## src/rtl/hw_trigger_unit.sv

```systemverilog
// rtl/hw_trigger_unit.sv - Sdtrig mcontrol trigger slots with CSR access and debug/breakpoint requests
// Optional feature macro: TRIG_ICOUNT_EN (slot 0 may also be programmed as an icount trigger).
`ifndef DATA_WIDTH
`define DATA_WIDTH 32
`endif

module hw_trigger_unit #(
   parameter int NUM_TRIG = 2,
   parameter int XLEN     = `DATA_WIDTH
) (
   input  logic                cpu_clk_i,
   input  logic                cpu_rstn_i,
   input  logic                dbg_mode_i,
   input  logic                csr_wr_en_i,
   input  logic [11:0]         csr_addr_i,
   input  logic [XLEN-1:0]     csr_wr_data_i,
   output logic [XLEN-1:0]     csr_rd_data_o,
   input  logic [XLEN-1:0]     pc_ex_i,
   input  logic                pc_ex_vld_i,
   input  logic [XLEN-1:0]     mem_addr_ex_i,
   input  logic                load_ex_i,
   input  logic                store_ex_i,
   input  logic                instr_retire_i,
   output logic                breakpoint_o,
   output logic                breakpoint_exp_o,
   output logic [NUM_TRIG-1:0] trig_hit_o
);
   localparam int TSW = (NUM_TRIG > 1) ? $clog2(NUM_TRIG) : 1;
   localparam logic [11:0] A_TSELECT = 12'h7A0;
   localparam logic [11:0] A_TDATA1  = 12'h7A1;
   localparam logic [11:0] A_TDATA2  = 12'h7A2;

   logic [TSW-1:0]                 tselect_q;
   logic [NUM_TRIG-1:0]            dmode_q, hit_q, timing_q, chain_q, m_q, exe_q, st_q, ld_q;
   logic [NUM_TRIG-1:0][3:0]       action_q, match_q;
   logic [NUM_TRIG-1:0][XLEN-1:0]  tdata2_q;
   logic                           bp_q, exc_q;
   logic                           bp_d, exc_d;
   logic [NUM_TRIG-1:0]            fire_d;
   logic                           qual, grp, mem_sel;
   logic [XLEN-1:0]                rd_t1;
   logic [3:0]                     wr_type;
   logic                           wr_ok;
`ifdef TRIG_ICOUNT_EN
   logic                           icount_q;
   logic [13:0]                    count_q;
`else
   logic                           unused_retire;
   assign unused_retire = instr_retire_i;
`endif

   // NAPOT: the low k+1 bits are don't-care, k = trailing ones of tdata2
   function automatic logic addr_cmp(input logic [3:0] mode, input logic [XLEN-1:0] a,
                                     input logic [XLEN-1:0] t);
      logic [XLEN-1:0] care;
      care = ~(t ^ (t + XLEN'(1)));
      case (mode)
         4'd0:    addr_cmp = (a == t);
         4'd1:    addr_cmp = ((a & care) == (t & care));
         4'd2:    addr_cmp = (a >= t);
         4'd3:    addr_cmp = (a < t);
         default: addr_cmp = 1'b0;
      endcase
   endfunction

   // qual carries "previous slot of the chain matched" into the next slot
   always_comb begin
      fire_d  = '0;
      qual    = 1'b1;
      grp     = 1'b0;
      mem_sel = 1'b0;
      bp_d    = 1'b0;
      exc_d   = 1'b0;
      for (int i = 0; i < NUM_TRIG; i++) begin
         mem_sel = (ld_q[i] && load_ex_i) || (st_q[i] && store_ex_i);
         grp = qual && m_q[i] &&
               ((exe_q[i] && pc_ex_vld_i && addr_cmp(match_q[i], pc_ex_i, tdata2_q[i])) ||
                (mem_sel && addr_cmp(match_q[i], mem_addr_ex_i, tdata2_q[i])));
         fire_d[i] = grp && !dbg_mode_i && ((i == NUM_TRIG - 1) || !chain_q[i]);
         qual = chain_q[i] ? grp : 1'b1;
      end
`ifdef TRIG_ICOUNT_EN
      if (icount_q && instr_retire_i && !dbg_mode_i && count_q == 14'd1)
         fire_d[0] = 1'b1;
`endif
      for (int i = 0; i < NUM_TRIG; i++) begin
         if (fire_d[i] && action_q[i] == 4'd1 && dmode_q[i]) bp_d = 1'b1;
         if (fire_d[i] && action_q[i] == 4'd0) exc_d = 1'b1;
      end
      if (bp_d) exc_d = 1'b0;
   end

   always_comb begin
      rd_t1                = '0;
      rd_t1[XLEN-1 -: 4]   = 4'd2;
      rd_t1[XLEN-5]        = dmode_q[tselect_q];
      rd_t1[XLEN-6 -: 6]   = 6'd63;
      rd_t1[20]            = hit_q[tselect_q];
      rd_t1[18]            = timing_q[tselect_q];
      rd_t1[15:12]         = action_q[tselect_q];
      rd_t1[11]            = chain_q[tselect_q];
      rd_t1[10:7]          = match_q[tselect_q];
      rd_t1[6]             = m_q[tselect_q];
      rd_t1[2]             = exe_q[tselect_q];
      rd_t1[1]             = st_q[tselect_q];
      rd_t1[0]             = ld_q[tselect_q];
`ifdef TRIG_ICOUNT_EN
      if (icount_q && tselect_q == '0) begin
         rd_t1              = '0;
         rd_t1[XLEN-1 -: 4] = 4'd3;
         rd_t1[XLEN-5]      = dmode_q[0];
         rd_t1[24]          = hit_q[0];
         rd_t1[23:10]       = count_q;
         rd_t1[3:0]         = action_q[0];
      end
`endif
   end

   always_comb begin
      case (csr_addr_i)
         A_TSELECT: csr_rd_data_o = XLEN'(tselect_q);
         A_TDATA1:  csr_rd_data_o = rd_t1;
         A_TDATA2:  csr_rd_data_o = tdata2_q[tselect_q];
         default:   csr_rd_data_o = '0;
      endcase
   end

   assign wr_type = csr_wr_data_i[XLEN-1 -: 4];
   assign wr_ok   = !(dmode_q[tselect_q] && !dbg_mode_i);

   always_ff @(posedge cpu_clk_i or negedge cpu_rstn_i) begin
      if (!cpu_rstn_i) begin
         tselect_q <= '0;
         dmode_q   <= '0;
         hit_q     <= '0;
         timing_q  <= '0;
         chain_q   <= '0;
         m_q       <= '0;
         exe_q     <= '0;
         st_q      <= '0;
         ld_q      <= '0;
         action_q  <= '0;
         match_q   <= '0;
         tdata2_q  <= '0;
         bp_q      <= 1'b0;
         exc_q     <= 1'b0;
`ifdef TRIG_ICOUNT_EN
         icount_q  <= 1'b0;
         count_q   <= '0;
`endif
      end else begin
         bp_q  <= bp_d;
         exc_q <= exc_d;
`ifdef TRIG_ICOUNT_EN
         if (icount_q && instr_retire_i && !dbg_mode_i && count_q != '0)
            count_q <= count_q - 14'd1;
`endif
         if (csr_wr_en_i) begin
            if (csr_addr_i == A_TSELECT && csr_wr_data_i < XLEN'(NUM_TRIG))
               tselect_q <= csr_wr_data_i[TSW-1:0];
            if (wr_ok && csr_addr_i == A_TDATA2)
               tdata2_q[tselect_q] <= csr_wr_data_i;
            if (wr_ok && csr_addr_i == A_TDATA1 && wr_type == 4'd2) begin
               dmode_q[tselect_q]  <= dbg_mode_i & csr_wr_data_i[XLEN-5];
               hit_q[tselect_q]    <= csr_wr_data_i[20];
               timing_q[tselect_q] <= csr_wr_data_i[18];
               action_q[tselect_q] <= csr_wr_data_i[15:12];
               chain_q[tselect_q]  <= csr_wr_data_i[11];
               match_q[tselect_q]  <= csr_wr_data_i[10:7];
               m_q[tselect_q]      <= csr_wr_data_i[6];
               exe_q[tselect_q]    <= csr_wr_data_i[2];
               st_q[tselect_q]     <= csr_wr_data_i[1];
               ld_q[tselect_q]     <= csr_wr_data_i[0];
`ifdef TRIG_ICOUNT_EN
               if (tselect_q == '0) icount_q <= 1'b0;
`endif
            end
`ifdef TRIG_ICOUNT_EN
            if (wr_ok && csr_addr_i == A_TDATA1 && wr_type == 4'd3 && tselect_q == '0) begin
               icount_q    <= 1'b1;
               dmode_q[0]  <= dbg_mode_i & csr_wr_data_i[XLEN-5];
               hit_q[0]    <= csr_wr_data_i[24];
               count_q     <= csr_wr_data_i[23:10];
               action_q[0] <= csr_wr_data_i[3:0];
               chain_q[0]  <= 1'b0;
               m_q[0]      <= 1'b0;
               exe_q[0]    <= 1'b0;
               st_q[0]     <= 1'b0;
               ld_q[0]     <= 1'b0;
            end
`endif
         end
         for (int i = 0; i < NUM_TRIG; i++)
            if (fire_d[i]) hit_q[i] <= 1'b1;
      end
   end

   assign breakpoint_o     = bp_q;
   assign breakpoint_exp_o = exc_q;
   assign trig_hit_o       = hit_q;

endmodule

```

## config.mk

```make
export PLATFORM = asap7
export DESIGN_NAME = hw_trigger_unit
export DESIGN_NICKNAME = d
export VERILOG_FILES = /design/src/rtl/hw_trigger_unit.sv
export SDC_FILE = /design/constraint.sdc
export NUM_CORES = 1
export LEC_CHECK = 0
export ABC_CLOCK_PERIOD_IN_PS = 1010
export BUFFER_PORTS_ARGS = -buffer_cell BUFx4_ASAP7_75t_R
export CAP_MARGIN = 20
export CORE_MARGIN = 1.5
export CORE_UTILIZATION = 40
export CORNER = BC
export CTS_BUF_LIST = BUFx4_ASAP7_75t_R
export CTS_CLUSTER_SIZE = 28
export DETAILED_ROUTE_END_ITERATION = 6
export PLACE_DENSITY_LB_ADDON = 0.15
export SLEW_MARGIN = 40
export SYNTH_ARGS = -nofsm -noshare
export SYNTH_HDL_FRONTEND = slang
export SYNTH_SLANG_ARGS = --single-unit
```

## constraint.sdc

```tcl
# times in ps, capacitances in fF
create_clock -name cpu_clk_i -period 1010 [get_ports cpu_clk_i]
set_input_delay 202 -clock cpu_clk_i [delete_from_list [all_inputs] [get_ports cpu_clk_i]]
set_output_delay 202 -clock cpu_clk_i [all_outputs]
set_load 5 [all_outputs]
```

After elaboration in Yosys (flattened, before gate mapping)

Index checks and enable logic that the tools add are counted.

Add/sub/neg operators: 2
Order comparisons: 11
Equality and inequality tests: 20
Mux-type cells: 54
Bitwise gates (word level): 11
Reductions and logical operators: 48

Operators by type and width:

| kind                                                   | count |
|---|---|
| equality test 32 bit                                   | 8 |
| AND 32 bit                                             | 6 |
| >= comparator 32 bit                                   | 4 |
| < comparator 32 bit                                    | 4 |
| two-way mux 32 bit                                     | 3 |
| one-hot mux 32 bit (3 select lines)                    | 1 |
| adder 32 x 1 -> 32 bit (second input constant)         | 2 |
| bitwise mux 64 bit                                     | 1 |
| NOT 32 bit                                             | 2 |
| XOR 32 bit                                             | 2 |
| equality test 12 x 11 -> 1 bit (second input constant) | 3 |
| demux 32 bit (select 1 bit)                            | 1 |
| < comparator 32 x 2 -> 1 bit (second input constant)   | 1 |
| logical AND 1 bit                                      | 28 |
| two-way mux 1 bit                                      | 25 |
| equality test 4 x 2 -> 1 bit (second input constant)   | 5 |
| two-way mux 4 bit                                      | 5 |
| bitwise mux 2 bit                                      | 8 |
| bitwise mux 8 bit                                      | 2 |
| equality test 4 x 1 -> 1 bit (second input constant)   | 4 |
| zero test 4 bit                                        | 4 |
| one-hot mux 1 bit (4 select lines)                     | 4 |
| AND reduction 2 bit                                    | 5 |
| nonzero test 2 bit                                     | 4 |
| 8 further kinds                                        | 14 |

Register bits: 99
Input bits: 116

Depth between registers and ports, before layout

Gate-level depths: netlist (run 1).

Word-level depth: 17
Gate-level depth with buffers: 15
Depth with buffers taken out: 11

Worst setup path before layout (run 1)

No wires, ideal clock.

Path type: input-to-output
From: input csr_addr_i[4]
To: output csr_rd_data_o[20]
Data arrival time: 358.5 ps
Path slack: 449.5 ps
Cell stages on the path: 8
Path buffers: 1
Cells stage by stage: INVx1 -> AND4x1 -> INVx1 -> OR4x1 -> INVx1 -> AND3x1 -> BUFx2 -> AO32x1

Cells in the longest elaborated chain, start to end: 2

Ends and longest elaborated chain:

| what                                    | RTL line | source |
|---|---|---|
| start, declared                         | 15       | `input logic [11:0] csr_addr_i,` |
| equality test 12 x 11 -> 1 bit          | 120      | `case (csr_addr_i)` |
| one-hot mux 32 bit (3 select lines) (*) | 120      |  |
| end, declared                           | 17       | `output logic [XLEN-1:0] csr_rd_data_o,` |

Mark *: on every way between the ends. The rest lies on a longest branch, timed or not.

Worst setup path after layout (run 1)

From: input csr_addr_i[4]
To: output csr_rd_data_o[6]

Same word-level chain as after synthesis.

==> summary.md, run 1 <==
| Metric | Value |
|---|---|
| # fillers | 2277 |
| Total GRT Usage | 10.85% |
| Achievable Freq | 1.527 GHz |
| Antenna-violating nets left | 0 |
| Sw Pwr | 0.08824 mW |
| Slowest cell on the critical path | AND3x1 |
| # Post-CTS Setup Buffers | 0 |
| Static Leak | 127.0 nW |
| Top cell type's share of synthesized area | 23.16% |
| Hold Fails Final Rpt | 0 |
| Max_cap viols | 0 |
| Core ar. | 401.4 µm² |
| Wire length of the first global-routing pass | 7176 µm |
| Sw Ratio | 31.44% |
| Setup Crit Path Kind | in -> out |
| Max FO, Critical Path | 34 |
| Worst rel slew slack | 46.72% |
| Final setup TNS | 0 ps |
| Status | finished, final reports clean |
| Share of cells above drive strength 1 | 38.95% |
| CTS tree | done |
| Final Setup Violations | 0 |
| Cells along the critical path | BUFx4 -> INVx1 -> AND4x1 -> INVx1 -> OR4x1 -> INVx1 -> AND3x1 -> AO33x2 -> BUFx4 |
| Crit path arrival time | 453 ps |
| Most used DFF post-synth | DFFASRHQNx1 |
| Largest area contributor in the netlist | DFFASRHQNx1 |
| Largest register FFs | 64 |
| WL final | 4976 µm |
| Non-Filler Instances | 1614 |
| ANT cells | 0 |
| Row cnt | 74 |
| Avg Cell Area, Syn | 0.1228 µm² |
| Final Cell Area | 179.3 µm² |
| Synthesized flop and latch total | 99 |
| Library cells used by synthesis | 43 |
| Crit share post-route | 64.85% |
| DP Wirelength | 3949 µm |
| CP startpoint kind | primary input |
| Register Area | 37.53 µm² |
| Cell mode on critical path | INVx1 |
| Layout Skew | 3.366 ps |
| Biggest regs | tdata2_q (64), action_q (8), match_q (8) |
| Largest net degree at the start of global routing | 65 |
| Post-CTS Resized | 0 |
| Fin nets | 1579 |
| Final Core Density | 44.67% |
| Internal power | 0.1923 mW |
| Area delta synth->final | 10.63% |
| P per Cell Area | 1565 nW/µm² |
| Syn Std Cell Area | 162.1 µm² |
| Worst Hold Class | reg -> reg |
| Seq/Total Area, Yosys | 23.16% |
| Count of buffer and inverter cells on the critical path | 5 |
| Post-place instance area | 178.0 µm² |
| Placed insts | 1600 |
| Num CTS Buffers | 9 |
| Final GP Congestion | 0.6133 |
| Max-slew violations | 0 |
| M4 WL | 466 µm |
| Longest Clk Path Bufs | 2 |
| WL per Instance | 3.083 µm |
| IO Pins | 152 |
| Synth top area cells | DFFASRHQNx1 23%, XOR2x2 8.4%, AO21x1 8.2%, XNOR2x2 6.8%, NOR2x1 6.6% |
| R2R Setup Slk | 550 ps |
| 1st-iter DRT viols | 296 |
| Worst skew pair latency | 49 ps |
| Clk root buf | BUFx4 |
| Die W | 23.13 µm |
| Vias/cell | 8.285 |
| Drt drc | 0 |
| CP top delay family | simple AND/OR/NAND/NOR gates |
| Slew @ Worst Pin | 170.5 ps |
| Die area | 535.0 µm² |
| Initial Util | 40.38% |
| Total grt overflow | 0 |
| CP required | 808 ps |
| Largest Register | tdata2_q |
| Critical path's largest stage delay | 85 ps |
| Min Tclk post-route | 655.0 ps |
| Ys async rst share | 100.0% |
| RSZ-0062 raised after global routing | no |
| CTS sink count | 99 |
| Combinational share of power | 29.9% |
| Wl on M2 | 2023 µm |
| Tot Pwr | 0.2807 mW |
| Yosys warnings | 1 |
| Initial DRT Pass Iterations | 6 |
| Multi-input gate area | 111.7 µm² |
| Routed vias | 13370 |
| Clock Pin Slew Worst Setup and Hold Paths | 19 ps |
| Hold_buf cts | 0 |
| Reg power frac | 43.1% |
| Critical Path End Type | output pin |
| Cells after synthesis | 1320 |
| Htree depth | 3 |
| Number of global-route vias before repair | 11540 |
| Die H | 23.13 µm |
| Clk pwr share | 27.0% |
| DR WL M3 | 2389 µm |
| Worst VDD drop | 0.0006564 V |
| Port bufs | 150 |
==> cell type report <==
cell class	count	share of cell area [%]
multi-input cells	1009	62.27
flip-flops and latches	99	20.93
repair buffers	155	9.042
tie cells	99	2.415
well taps	148	2.407
inverters	90	2.195
clock buffers	11	0.6261
clock inverters	3	0.1138
==> per-layer routing <==
layer	track usage (%)	vias up	share of wire, %
M3	21.89	892	48
M2	26.51	7545	41
M5	1.515	0	1.9
M7	0	-	0
M1	-	4837	-
M6	0	0	0
M4	2.662	98	9.4
==> cell usage in the layout, fill, tap and decap left out, drive strengths merged <==
master / netlist / routed
NAND3: 1 / 1
XNOR2: 69 / 69
AO21: 154 / 154
AO221: 20 / 20
TIEHI: 1 / 99
AOI22: 3 / 3
AND5: 11 / 11
AO33: 4 / 4
AO222: 2 / 2
AND2: 31 / 31
MAJ: 25 / 25
OA22: 6 / 6
OR2: 64 / 64
AND3: 13 / 13
OAI21: 14 / 14
AO22: 36 / 36
OA33: 4 / 4
XOR2: 85 / 85
OA211: 40 / 40
AOI21: 6 / 6
AO31: 1 / 1
NAND2: 75 / 75
AO211: 2 / 2
OR3: 39 / 39
OAI22: 2 / 2
DFFASRHQN: 99 / 99
INV: 90 / 93
AOI211: 4 / 4
OR4: 48 / 48
AND4: 24 / 24
OA21: 58 / 58
NOR2: 122 / 122
BUF: 121 / 166
NOR3: 6 / 6
AO32: 19 / 19
OR5: 21 / 21
==> cell usage after synthesis, drive strengths merged (6+ instances only) <==
cell type / number
MAJ: 25
AOI21: 6
OA211: 40
INV: 90
OAI21: 14
DFFASRHQN: 99
NOR3: 6
NAND2: 75
AO21: 154
OR5: 21
NOR2: 122
AND2: 31
XNOR2: 69
OR2: 64
OR3: 39
OA22: 6
AO22: 36
AO221: 20
AND5: 11
AND4: 24
OR4: 48
XOR2: 85
AO32: 19
OA21: 58
BUF: 121
AND3: 13
==> power groups by stage <==
stage               clock network, mW  registers, mW  logic [mW]
finish                         0.0757          0.121      0.0839
floorplan                           0          0.124      0.0521
global placement                    0          0.125      0.0822
detailed placement                  0          0.125      0.0835
CTS                            0.0761          0.121      0.0837
global route                   0.0802          0.121      0.0871
==> worst min-delay path, stage by stage, from the launching register on <==
cell         delay [ps]
DFFASRHQNx1          43
NOR2x1               10
AO21x1               14
==> final timing paths <==
| path | startpoint | end | depth (start not counted) |
|---|---|---|---|
| setup / recovery | csr_addr_i[4] | csr_rd_data_o[6] | 9 |
| hold / removal | st_q[0]$_DFFE_PN0P_ | st_q[0]$_DFFE_PN0P_ | 2 |
| setup reg to reg | tdata2_q[0]$_DFFE_PN0P_ | trig_hit_o[1]$_DFFE_PN0P_ | 11 |
| hold reg to reg | st_q[0]$_DFFE_PN0P_ | st_q[0]$_DFFE_PN0P_ | 2 |
| max in group asynchronous | cpu_rstn_i | tdata2_q[48]$_DFFE_PN0P_ | 2 |
| min in group asynchronous | cpu_rstn_i | st_q[0]$_DFFE_PN0P_ | 1 |
==> kinds of logic (layout without fill, tap and decap cells) <==
group	Yosys count	count (layout)	share of synthesized area, %
compound gates	375	375	25.17
fa+ha+maj	25	25	2.024
simple gates	455	455	26.17
buf+inv	211	259	8.213
xor+xnor	154	154	15.24
flops	99	99	23.16
other cells	1	99	0.02699
==> through the flow <==
stage	hold slack [ps]	setup slack (ps)
after floorplan	51.34	449.5
after global placement	52.81	358.7
after detailed placement	52.66	356.7
after CTS	53.37	356.7
after global routing	55.25	346.2
final	53.24	355.0
Power figures use the tool's default switching activity.
==> run 2, diff against run 1 <==
--- a/config.mk
+++ b/config.mk
@@ -5,7 +5,7 @@
 export SDC_FILE = /design/constraint.sdc
 export NUM_CORES = 1
 export LEC_CHECK = 0
-export ABC_CLOCK_PERIOD_IN_PS = 1010
+export ABC_CLOCK_PERIOD_IN_PS = 660
 export BUFFER_PORTS_ARGS = -buffer_cell BUFx4_ASAP7_75t_R
 export CAP_MARGIN = 20
 export CORE_MARGIN = 1.5
==> constraint.sdc (replaced) <==
# times in ps, capacitances in fF
create_clock -name cpu_clk_i -period 660 [get_ports cpu_clk_i]
set_input_delay 132 -clock cpu_clk_i [delete_from_list [all_inputs] [get_ports cpu_clk_i]]
set_output_delay 132 -clock cpu_clk_i [all_outputs]
set_load 5 [all_outputs]
==> run 2 against run 1 <==
Net effect: largest power group unchanged; hold slack improved by 0.29 ps; non-clock buffer count grew 5; sequential power is 53% higher; sequential share of layout area about the same; sequential cell count unchanged; cell count is 0.37% higher.
==> summary.md, run 2 (same netlist as run 1, synthesis figures left out) <==
| Metric | Value |
|---|---|
| Area delta synth->final | 10.72% (about the same) |
| Largest Register | tdata2_q |
| 1st-iter DRT viols | 321 (+8.4%) |
| Cell mode on critical path | INVx1 |
| Cells along the critical path | BUFx4 -> INVx1 -> AND4x1 -> INVx1 -> OR4x1 -> INVx1 -> AND3x1 -> AO21x1 -> OA21x2 -> AO21x1 -> BUFx4 |
| Register Area | 37.53 µm² (unchanged) |
| Setup Crit Path Kind | in -> out |
| Slew @ Worst Pin | 165.2 ps (-5.266 ps) |
| Largest register FFs | 64 (unchanged) |
| Hold Fails Final Rpt | 0 (unchanged) |
| Crit share post-route | 76.18% |
| Port bufs | 150 (unchanged) |
| Layout Skew | 4.076 ps (+0.7097 ps) |
| Post-CTS Resized | 0 (unchanged) |
| Crit path arrival time | 371 ps (-82 ps) |
| Post-place instance area | 177.4 µm² (-0.34%) |
| Wire length of the first global-routing pass | 7145 µm (-0.43%) |
| Share of cells above drive strength 1 | 39.06% (+0.11 points) |
| Worst rel slew slack | 48.37% (+1.6 points) |
| Commonest non-fill, non-tap cells in the layout | 162 x BUFx4, 152 x AO21x1, 122 x NOR2x1, 99 x DFFASRHQNx1, 99 x TIEHIx1 |
| Biggest regs | tdata2_q (64), action_q (8), match_q (8) |
| RSZ-0062 raised after global routing | no |
| DP Wirelength | 3921 µm (-0.71%) |
| Multi-input gate area | 111.2 µm² (-0.40%) |
| Final GP Congestion | 0.6097 (-0.59%) |
| Max-slew violations | 0 (unchanged) |
| Total grt overflow | 0 (unchanged) |
| # Post-CTS Setup Buffers | 0 (unchanged) |
| Max FO, Critical Path | 25 (-26%) |
| Achievable Freq | 1.989 GHz |
| WL final | 4953 µm (-0.46%) |
| Worst skew pair latency | 51 ps (about the same) |
| Slowest cell on the critical path | AND3x1 |
| CTS sink count | 99 (unchanged) |
| ANT cells | 0 (unchanged) |
| Num CTS Buffers | 9 (unchanged) |
| Status | finished, final reports clean |
| Number of global-route vias before repair | 11530 (-0.095%) |
| Static Leak | 127.5 nW (+0.41%) |
| Critical Path End Type | output pin |
| Routed vias | 13380 (+0.045%) |
| Initial Util | 40.38% (unchanged) |
| Leading cell type in the layout, fill and taps excluded | BUFx4 |
| Max_cap viols | 0 (unchanged) |
| Drt drc | 0 (unchanged) |
| Clock Pin Slew Worst Setup and Hold Paths | 19 ps (about the same) |
| Core ar. | 401.4 µm² (unchanged) |
| Row cnt | 74 (unchanged) |
| # fillers | 2176 (-4.4%) |
| Longest Clk Path Bufs | 2 (unchanged) |
| Htree depth | 3 (unchanged) |
| Final Cell Area | 179.5 µm² (about the same) |
| Initial DRT Pass Iterations | 4 (-2) |
| Hold_buf cts | 0 (unchanged) |
| Die H | 23.13 µm (unchanged) |
| P per Cell Area | 2420 nW/µm² (+55%) |
| Die area | 535.0 µm² (unchanged) |
| Final Setup Violations | 0 (unchanged) |
| Fin nets | 1584 (+0.32%) |
| Die W | 23.13 µm (unchanged) |
| Count of buffer and inverter cells on the critical path | 5 (unchanged) |
| Total GRT Usage | 10.81% (-0.041 points) |
| Largest net degree at the start of global routing | 100 (+54%) |
| CP required | 528 ps (-280 ps) |
| Critical path's largest stage delay | 69 ps (-17 ps) |
| CP startpoint kind | primary input |
| IO Pins | 152 (unchanged) |
| WL per Instance | 3.057 µm (-0.83%) |
| CP top delay family | simple AND/OR/NAND/NOR gates |
| Antenna-violating nets left | 0 (unchanged) |
| Worst VDD drop | 0.0009183 V (+40%) |
| Worst Hold Class | reg -> reg |
| Clk root buf | BUFx4 |
| Vias/cell | 8.258 (-0.33%) |
| Final setup TNS | 0 ps (unchanged) |
| CTS tree | done |
| Min Tclk post-route | 502.8 ps |
run 2: cell count changes in the layout (fill, tap and decap cells not counted), sizes merged:
| cell | before | now |
|---|---|---|
| BUF | 166 | 172 |
run 2: layer usage:
| metal | GRT usage, % | vias to the layer above | routed length (µm) |
|---|---|---|---|
| M7 | 0 | - | 0 |
| M6 | 0 | 0 | 0 |
| M5 | 1.754 | 2 | 103 |
| M4 | 2.755 | 101 | 466 |
| M3 | 21.85 | 878 | 2377 |
| M2 | 26.07 | 7549 | 2005 |
| M1 | - | 4848 | - |
run 2: cell type report:
type / instances / share of cell area (%)
sequential: 99 / 20.91
multi-input combinational: 1009 / 61.97
inverter: 90 / 2.194
clock inverter: 3 / 0.1137
timing repair buffer: 160 / 9.311
clock buffer: 12 / 0.6825
tie: 99 / 2.413
tap: 148 / 2.405
run 2: path summary, 6_finish.rpt:
check / from / end / slack (ps) / depth (start not counted)
hold reg to reg: st_q[0]$_DFFE_PN0P_ / st_q[0]$_DFFE_PN0P_ / 54 / 2
hold / removal: st_q[0]$_DFFE_PN0P_ / st_q[0]$_DFFE_PN0P_ / 54 / 2
min in group asynchronous: cpu_rstn_i / ld_q[0]$_DFFE_PN0P_ / 82 / 1
max in group asynchronous: cpu_rstn_i / tdata2_q[62]$_DFFE_PN0P_ / 524 / 2
setup / recovery: csr_addr_i[4] / csr_rd_data_o[0] / 157 / 11
setup reg to reg: tdata2_q[1]$_DFFE_PN0P_ / trig_hit_o[1]$_DFFE_PN0P_ / 206 / 11
run 2: stage by stage:
stage	std cells	power, mW	setup WS (ps)	hold WS (ps)	util [%]
3_3_place_gp	1603	0.3174	160.0	52.87	44.20
5_1_grt	1620	0.4452	149.2	54.78	44.71
4_1_cts	1618	0.4326	158.5	53.40	44.55
3_5_place_dp	1603	0.3178	158.8	52.77	44.20
6_report	1620	0.4343	157.2	53.53	44.71
2_1_floorplan	1418	0.2699	239.5	51.34	-
run 2: worst register-to-register path, stage by stage (launching register included):
cell         delay, ps
DFFASRHQNx1         75
OR4x1               56
OR3x1               62
OR4x2               55
AO22x1              28
OR4x1               31
OR4x1               27
OA33x2              27
AO21x2              23
NAND2x1             17
OA211x2             24
OR2x2               16
run 2: power by group:
part / internal (mW) / switching [mW] / leakage [nW]
Clock: 0.0455 / 0.0753 / 1.04
Combinational: 0.0684 / 0.0598 / 114
Sequential: 0.184 / 0.00131 / 12.5
Total: 0.298 / 0.136 / 128
==> run 3, diff against run 2 <==
--- a/config.mk
+++ b/config.mk
@@ -5,7 +5,8 @@
 export SDC_FILE = /design/constraint.sdc
 export NUM_CORES = 1
 export LEC_CHECK = 0
-export ABC_CLOCK_PERIOD_IN_PS = 660
+export ABC_AREA = 1
+export ABC_CLOCK_PERIOD_IN_PS = 520
 export BUFFER_PORTS_ARGS = -buffer_cell BUFx4_ASAP7_75t_R
 export CAP_MARGIN = 20
 export CORE_MARGIN = 1.5
==> constraint.sdc (replaced) <==
# times in ps, capacitances in fF
create_clock -name cpu_clk_i -period 520 [get_ports cpu_clk_i]
set_input_delay 104 -clock cpu_clk_i [delete_from_list [all_inputs] [get_ports cpu_clk_i]]
set_output_delay 104 -clock cpu_clk_i [all_outputs]
set_load 5 [all_outputs]
==> run 3 against run 2 <==
Net effect: synthesized cell count up 27%; via count grew 10%; setup slack lost 65 ps; critical path depth shrank 3; global-route usage is 0.72 points lower; die area up 14%; count of clock-buffer cells in the layout fell by 1; clock power is 31% higher.
==> summary.md, run 3 <==
| Metric | Value |
|---|---|
| Status | finished, final reports clean |
| Fin nets | 1963 (+24%) |
| Max-slew violations | 0 (unchanged) |
| CTS tree | done |
| CP startpoint kind | primary input |
| Layout Skew | 4.260 ps (+0.1836 ps) |
| Initial Util | 40.67% (+0.29 points) |
| Ys async rst share | 100.0% (unchanged) |
| Num CTS Buffers | 9 (unchanged) |
| Share of cells above drive strength 1 | 25.00% (-14 points) |
| Worst VDD drop | 0.001300 V (+42%) |
| Crit path arrival time | 324 ps (-47 ps) |
| Port bufs | 150 (unchanged) |
| Post-CTS Resized | 0 (unchanged) |
| Largest net degree at the start of global routing | 80 (-20%) |
| Hold path cells | 2 (unchanged) |
| Leading cell type in the layout, fill and taps excluded | NOR2x1 |
| Total GRT Usage | 10.09% (-0.72 points) |
| WL final | 5218 µm (+5.4%) |
| Initial DRT Pass Iterations | 4 (unchanged) |
| Die W | 24.64 µm (+6.6%) |
| Synth top area cells | DFFASRHQNx1 20%, NOR2x1 13%, NAND2x1 8.7%, AO21x1 7.9%, OAI21x1 5.8% |
| Sw Ratio | 35.68% (+4.3 points) |
| Static Leak | 146.1 nW (+15%) |
| Internal power | 0.3807 mW (+28%) |
| Worst rel slew slack | 41.91% (-6.5 points) |
| Critical Path End Type | output pin |
| Area delta synth->final | 10.61% |
| Htree depth | 3 (unchanged) |
| Clk pwr share | 26.9% (-0.9 points) |
| Final setup TNS | 0 ps (unchanged) |
| CP required | 416 ps (-112 ps) |
| Critical path's largest stage delay | 80 ps (+11 ps) |
| Count of buffer and inverter cells on the critical path | 3 (-2) |
| WHS | 53.61 ps (+0.07770 ps) |
| Number of global-route vias before repair | 13070 (+13%) |
| Hold_buf cts | 0 (unchanged) |
| Setup slack after layout | 91.74 ps (-65.46 ps) |
| Yosys warnings | 1 (unchanged) |
| CTS sink count | 99 (unchanged) |
| Worst Reg-to-Reg Cells | 16 (+5) |
| WL per Instance | 2.596 µm (-15%) |
| Vias/cell | 7.319 (-11%) |
| Final GP Congestion | 0.6343 (+4.0%) |
| # Post-CTS Setup Buffers | 0 (unchanged) |
| Drt drc | 0 (unchanged) |
| Final Setup Violations | 0 (unchanged) |
| Most frequent cells after synthesis | 282 x NOR2x1, 246 x INVx1, 186 x NAND2x1 |
| Final Cell Area | 207.3 µm² (+16%) |
| HP Start | dmode_q[0]$_DFFE_PN0P_ |
| Top cell type's share of synthesized area | 20.03% (-3.1 points) |
| Largest area contributor in the netlist | DFFASRHQNx1 |
| Clk root buf | BUFx4 |
| Multi-input gate area | 131.6 µm² (+18%) |
| Slowest cell on the critical path | AND5x1 |
| Combinational share of power | 32.3% (+2.8 points) |
| DP Wirelength | 4398 µm (+12%) |
| Worst R2R End | breakpoint_exp_o$_DFF_PN0_ |
| RR Startpoint | tdata2_q[36]$_DFFE_PN0P_ |
| Setup Crit Path Kind | in -> out |
| Worst Hold Class | reg -> reg |
| Avg Cell Area, Syn | 0.1120 µm² (-8.8%) |
| Post-place instance area | 205.7 µm² (+16%) |
| WHS Endpoint | dmode_q[0]$_DFFE_PN0P_ |
| Cells along the critical path | BUFx4 -> INVx1 -> AND4x1 -> AND5x1 -> AND5x1 -> AO21x1 -> AO32x1 -> BUFx4 |
| Cells after synthesis | 1673 (+27%) |
| Row cnt | 79 (+6.8%) |
| Antenna-violating nets left | 0 (unchanged) |
| # fillers | 2595 (+19%) |
| Worst skew pair latency | 52 ps (about the same) |
| Crit share post-route | 82.36% |
| Min Tclk post-route | 428.3 ps |
| Max FO, Critical Path | 26 (+4.0%) |
| Achievable Freq | 2.335 GHz |
| Sw Pwr | 0.2113 mW (+55%) |
| Seq/Total Area, Yosys | 20.03% (-3.1 points) |
| CP top delay family | simple AND/OR/NAND/NOR gates |
| Most frequent cell after synthesis | NOR2x1 |
| ANT cells | 0 (unchanged) |
| Commonest non-fill, non-tap cells in the layout | 280 x NOR2x1, 246 x INVx1, 186 x NAND2x1, 169 x AO21x1, 161 x BUFx4 |
| Die area | 607.3 µm² (+14%) |
| Reg power frac | 40.9% (-1.7 points) |
| IO Pins | 152 (unchanged) |
| Slew @ Worst Pin | 185.9 ps (+20.66 ps) |
| Die H | 24.64 µm (+6.6%) |
| Max_cap viols | 0 (unchanged) |
| Core ar. | 460.7 µm² (+15%) |
| Total grt overflow | 0 (unchanged) |
| P per Cell Area | 2857 nW/µm² (+18%) |
| Biggest regs | tdata2_q (64), action_q (8), match_q (8) |
| Syn Std Cell Area | 187.4 µm² (+16%) |
| Register Area | 37.53 µm² (unchanged) |
| Longest Clk Path Bufs | 2 (unchanged) |
| Synthesized flop and latch total | 99 (unchanged) |
| Largest register FFs | 64 (unchanged) |
| Hold Fails Final Rpt | 0 (unchanged) |
| R2R Setup Slk | 102 ps (-104 ps) |
| Routed vias | 14710 (+10%) |
| RSZ-0062 raised after global routing | no |
| 1st-iter DRT viols | 361 (+12%) |
| Largest Register | tdata2_q |
| Most used DFF post-synth | DFFASRHQNx1 |
| Wire length of the first global-routing pass | 7641 µm (+6.9%) |
| Library cells used by synthesis | 38 (-12%) |
| Setup slack at placement | 93.72 ps (-65.08 ps) |
| Clock Pin Slew Worst Setup and Hold Paths | 22 ps (+3 ps) |
-- run 3: changes by cell type in the layout (fill, tap and decap cells not counted), moves of 39 or more --
cell and delta:
NOR2x1 +158, INVx1 +156, NAND2x1 +111, OAI21x1 +79, OR2x2 -56, AOI21x1 +48
OA211x2 -39
-- run 3: power groups by stage --
stage,Sequential (mW),Combinational (mW),Clock [mW]
floorplan,0.249,0.121,0
global placement,0.251,0.188,0
detailed placement,0.250,0.191,0
CTS,0.242,0.191,0.161
global route,0.242,0.199,0.170
finish,0.242,0.191,0.159
-- run 3: cell type report --
type / instances / area share [%]
Clock buffer: 11 / 0.5416
Clock inverter: 5 / 0.2110
Multi-Input combinational cell: 1231 / 63.48
Timing Repair Buffer: 161 / 8.159
Tie cell: 99 / 2.089
Tap cell: 158 / 2.223
Inverter: 246 / 5.191
Sequential cell: 99 / 18.11
-- run 3: through the flow --
stage               utilization, %  total power, mW  std cells
floorplan                        -           0.3698       1771
global placement             44.51           0.4389       1992
detailed placement           44.65           0.4406       1994
CTS                          44.99           0.5946       2010
global route                 44.99           0.6114       2010
finish                       44.99           0.5922       2010
-- run 3: cells by family after synthesis --
logic type / count (synthesis) / synth area share [%]
fa+ha+maj: 56 / 3.921
flops: 99 / 20.03
other cells: 1 / 0.02334
compound gates: 364 / 20.00
xor+xnor: 124 / 10.61
simple gates: 687 / 35.62
buf+inv: 342 / 9.795
-- run 3: per-layer routing --
layer / wire, µm / global-route usage [%]
M2: 2230 / 25.16
M3: 2395 / 19.45
M4: 429 / 2.397
M5: 162 / 2.176
M6: 0 / 0
M7: 0 / 0
-- run 3: worst max-delay path by stage --
stage                  startpoint                 to  slack (ps)  depth (start not counted)
finish              csr_addr_i[4]   csr_rd_data_o[0]          92                          8
global placement    csr_addr_i[4]   csr_rd_data_o[0]          95                          8
floorplan           csr_addr_i[4]  csr_rd_data_o[18]         157                          6
global route        csr_addr_i[4]   csr_rd_data_o[0]          87                          8
detailed placement  csr_addr_i[4]   csr_rd_data_o[0]          94                          8
CTS                 csr_addr_i[4]   csr_rd_data_o[0]          93                          8
-- run 3: worst min-delay path, cell delays in order, from the launching register on --
cell and delay, ps:
DFFASRHQNx1 44, NOR2x1 10, AO21x1 14
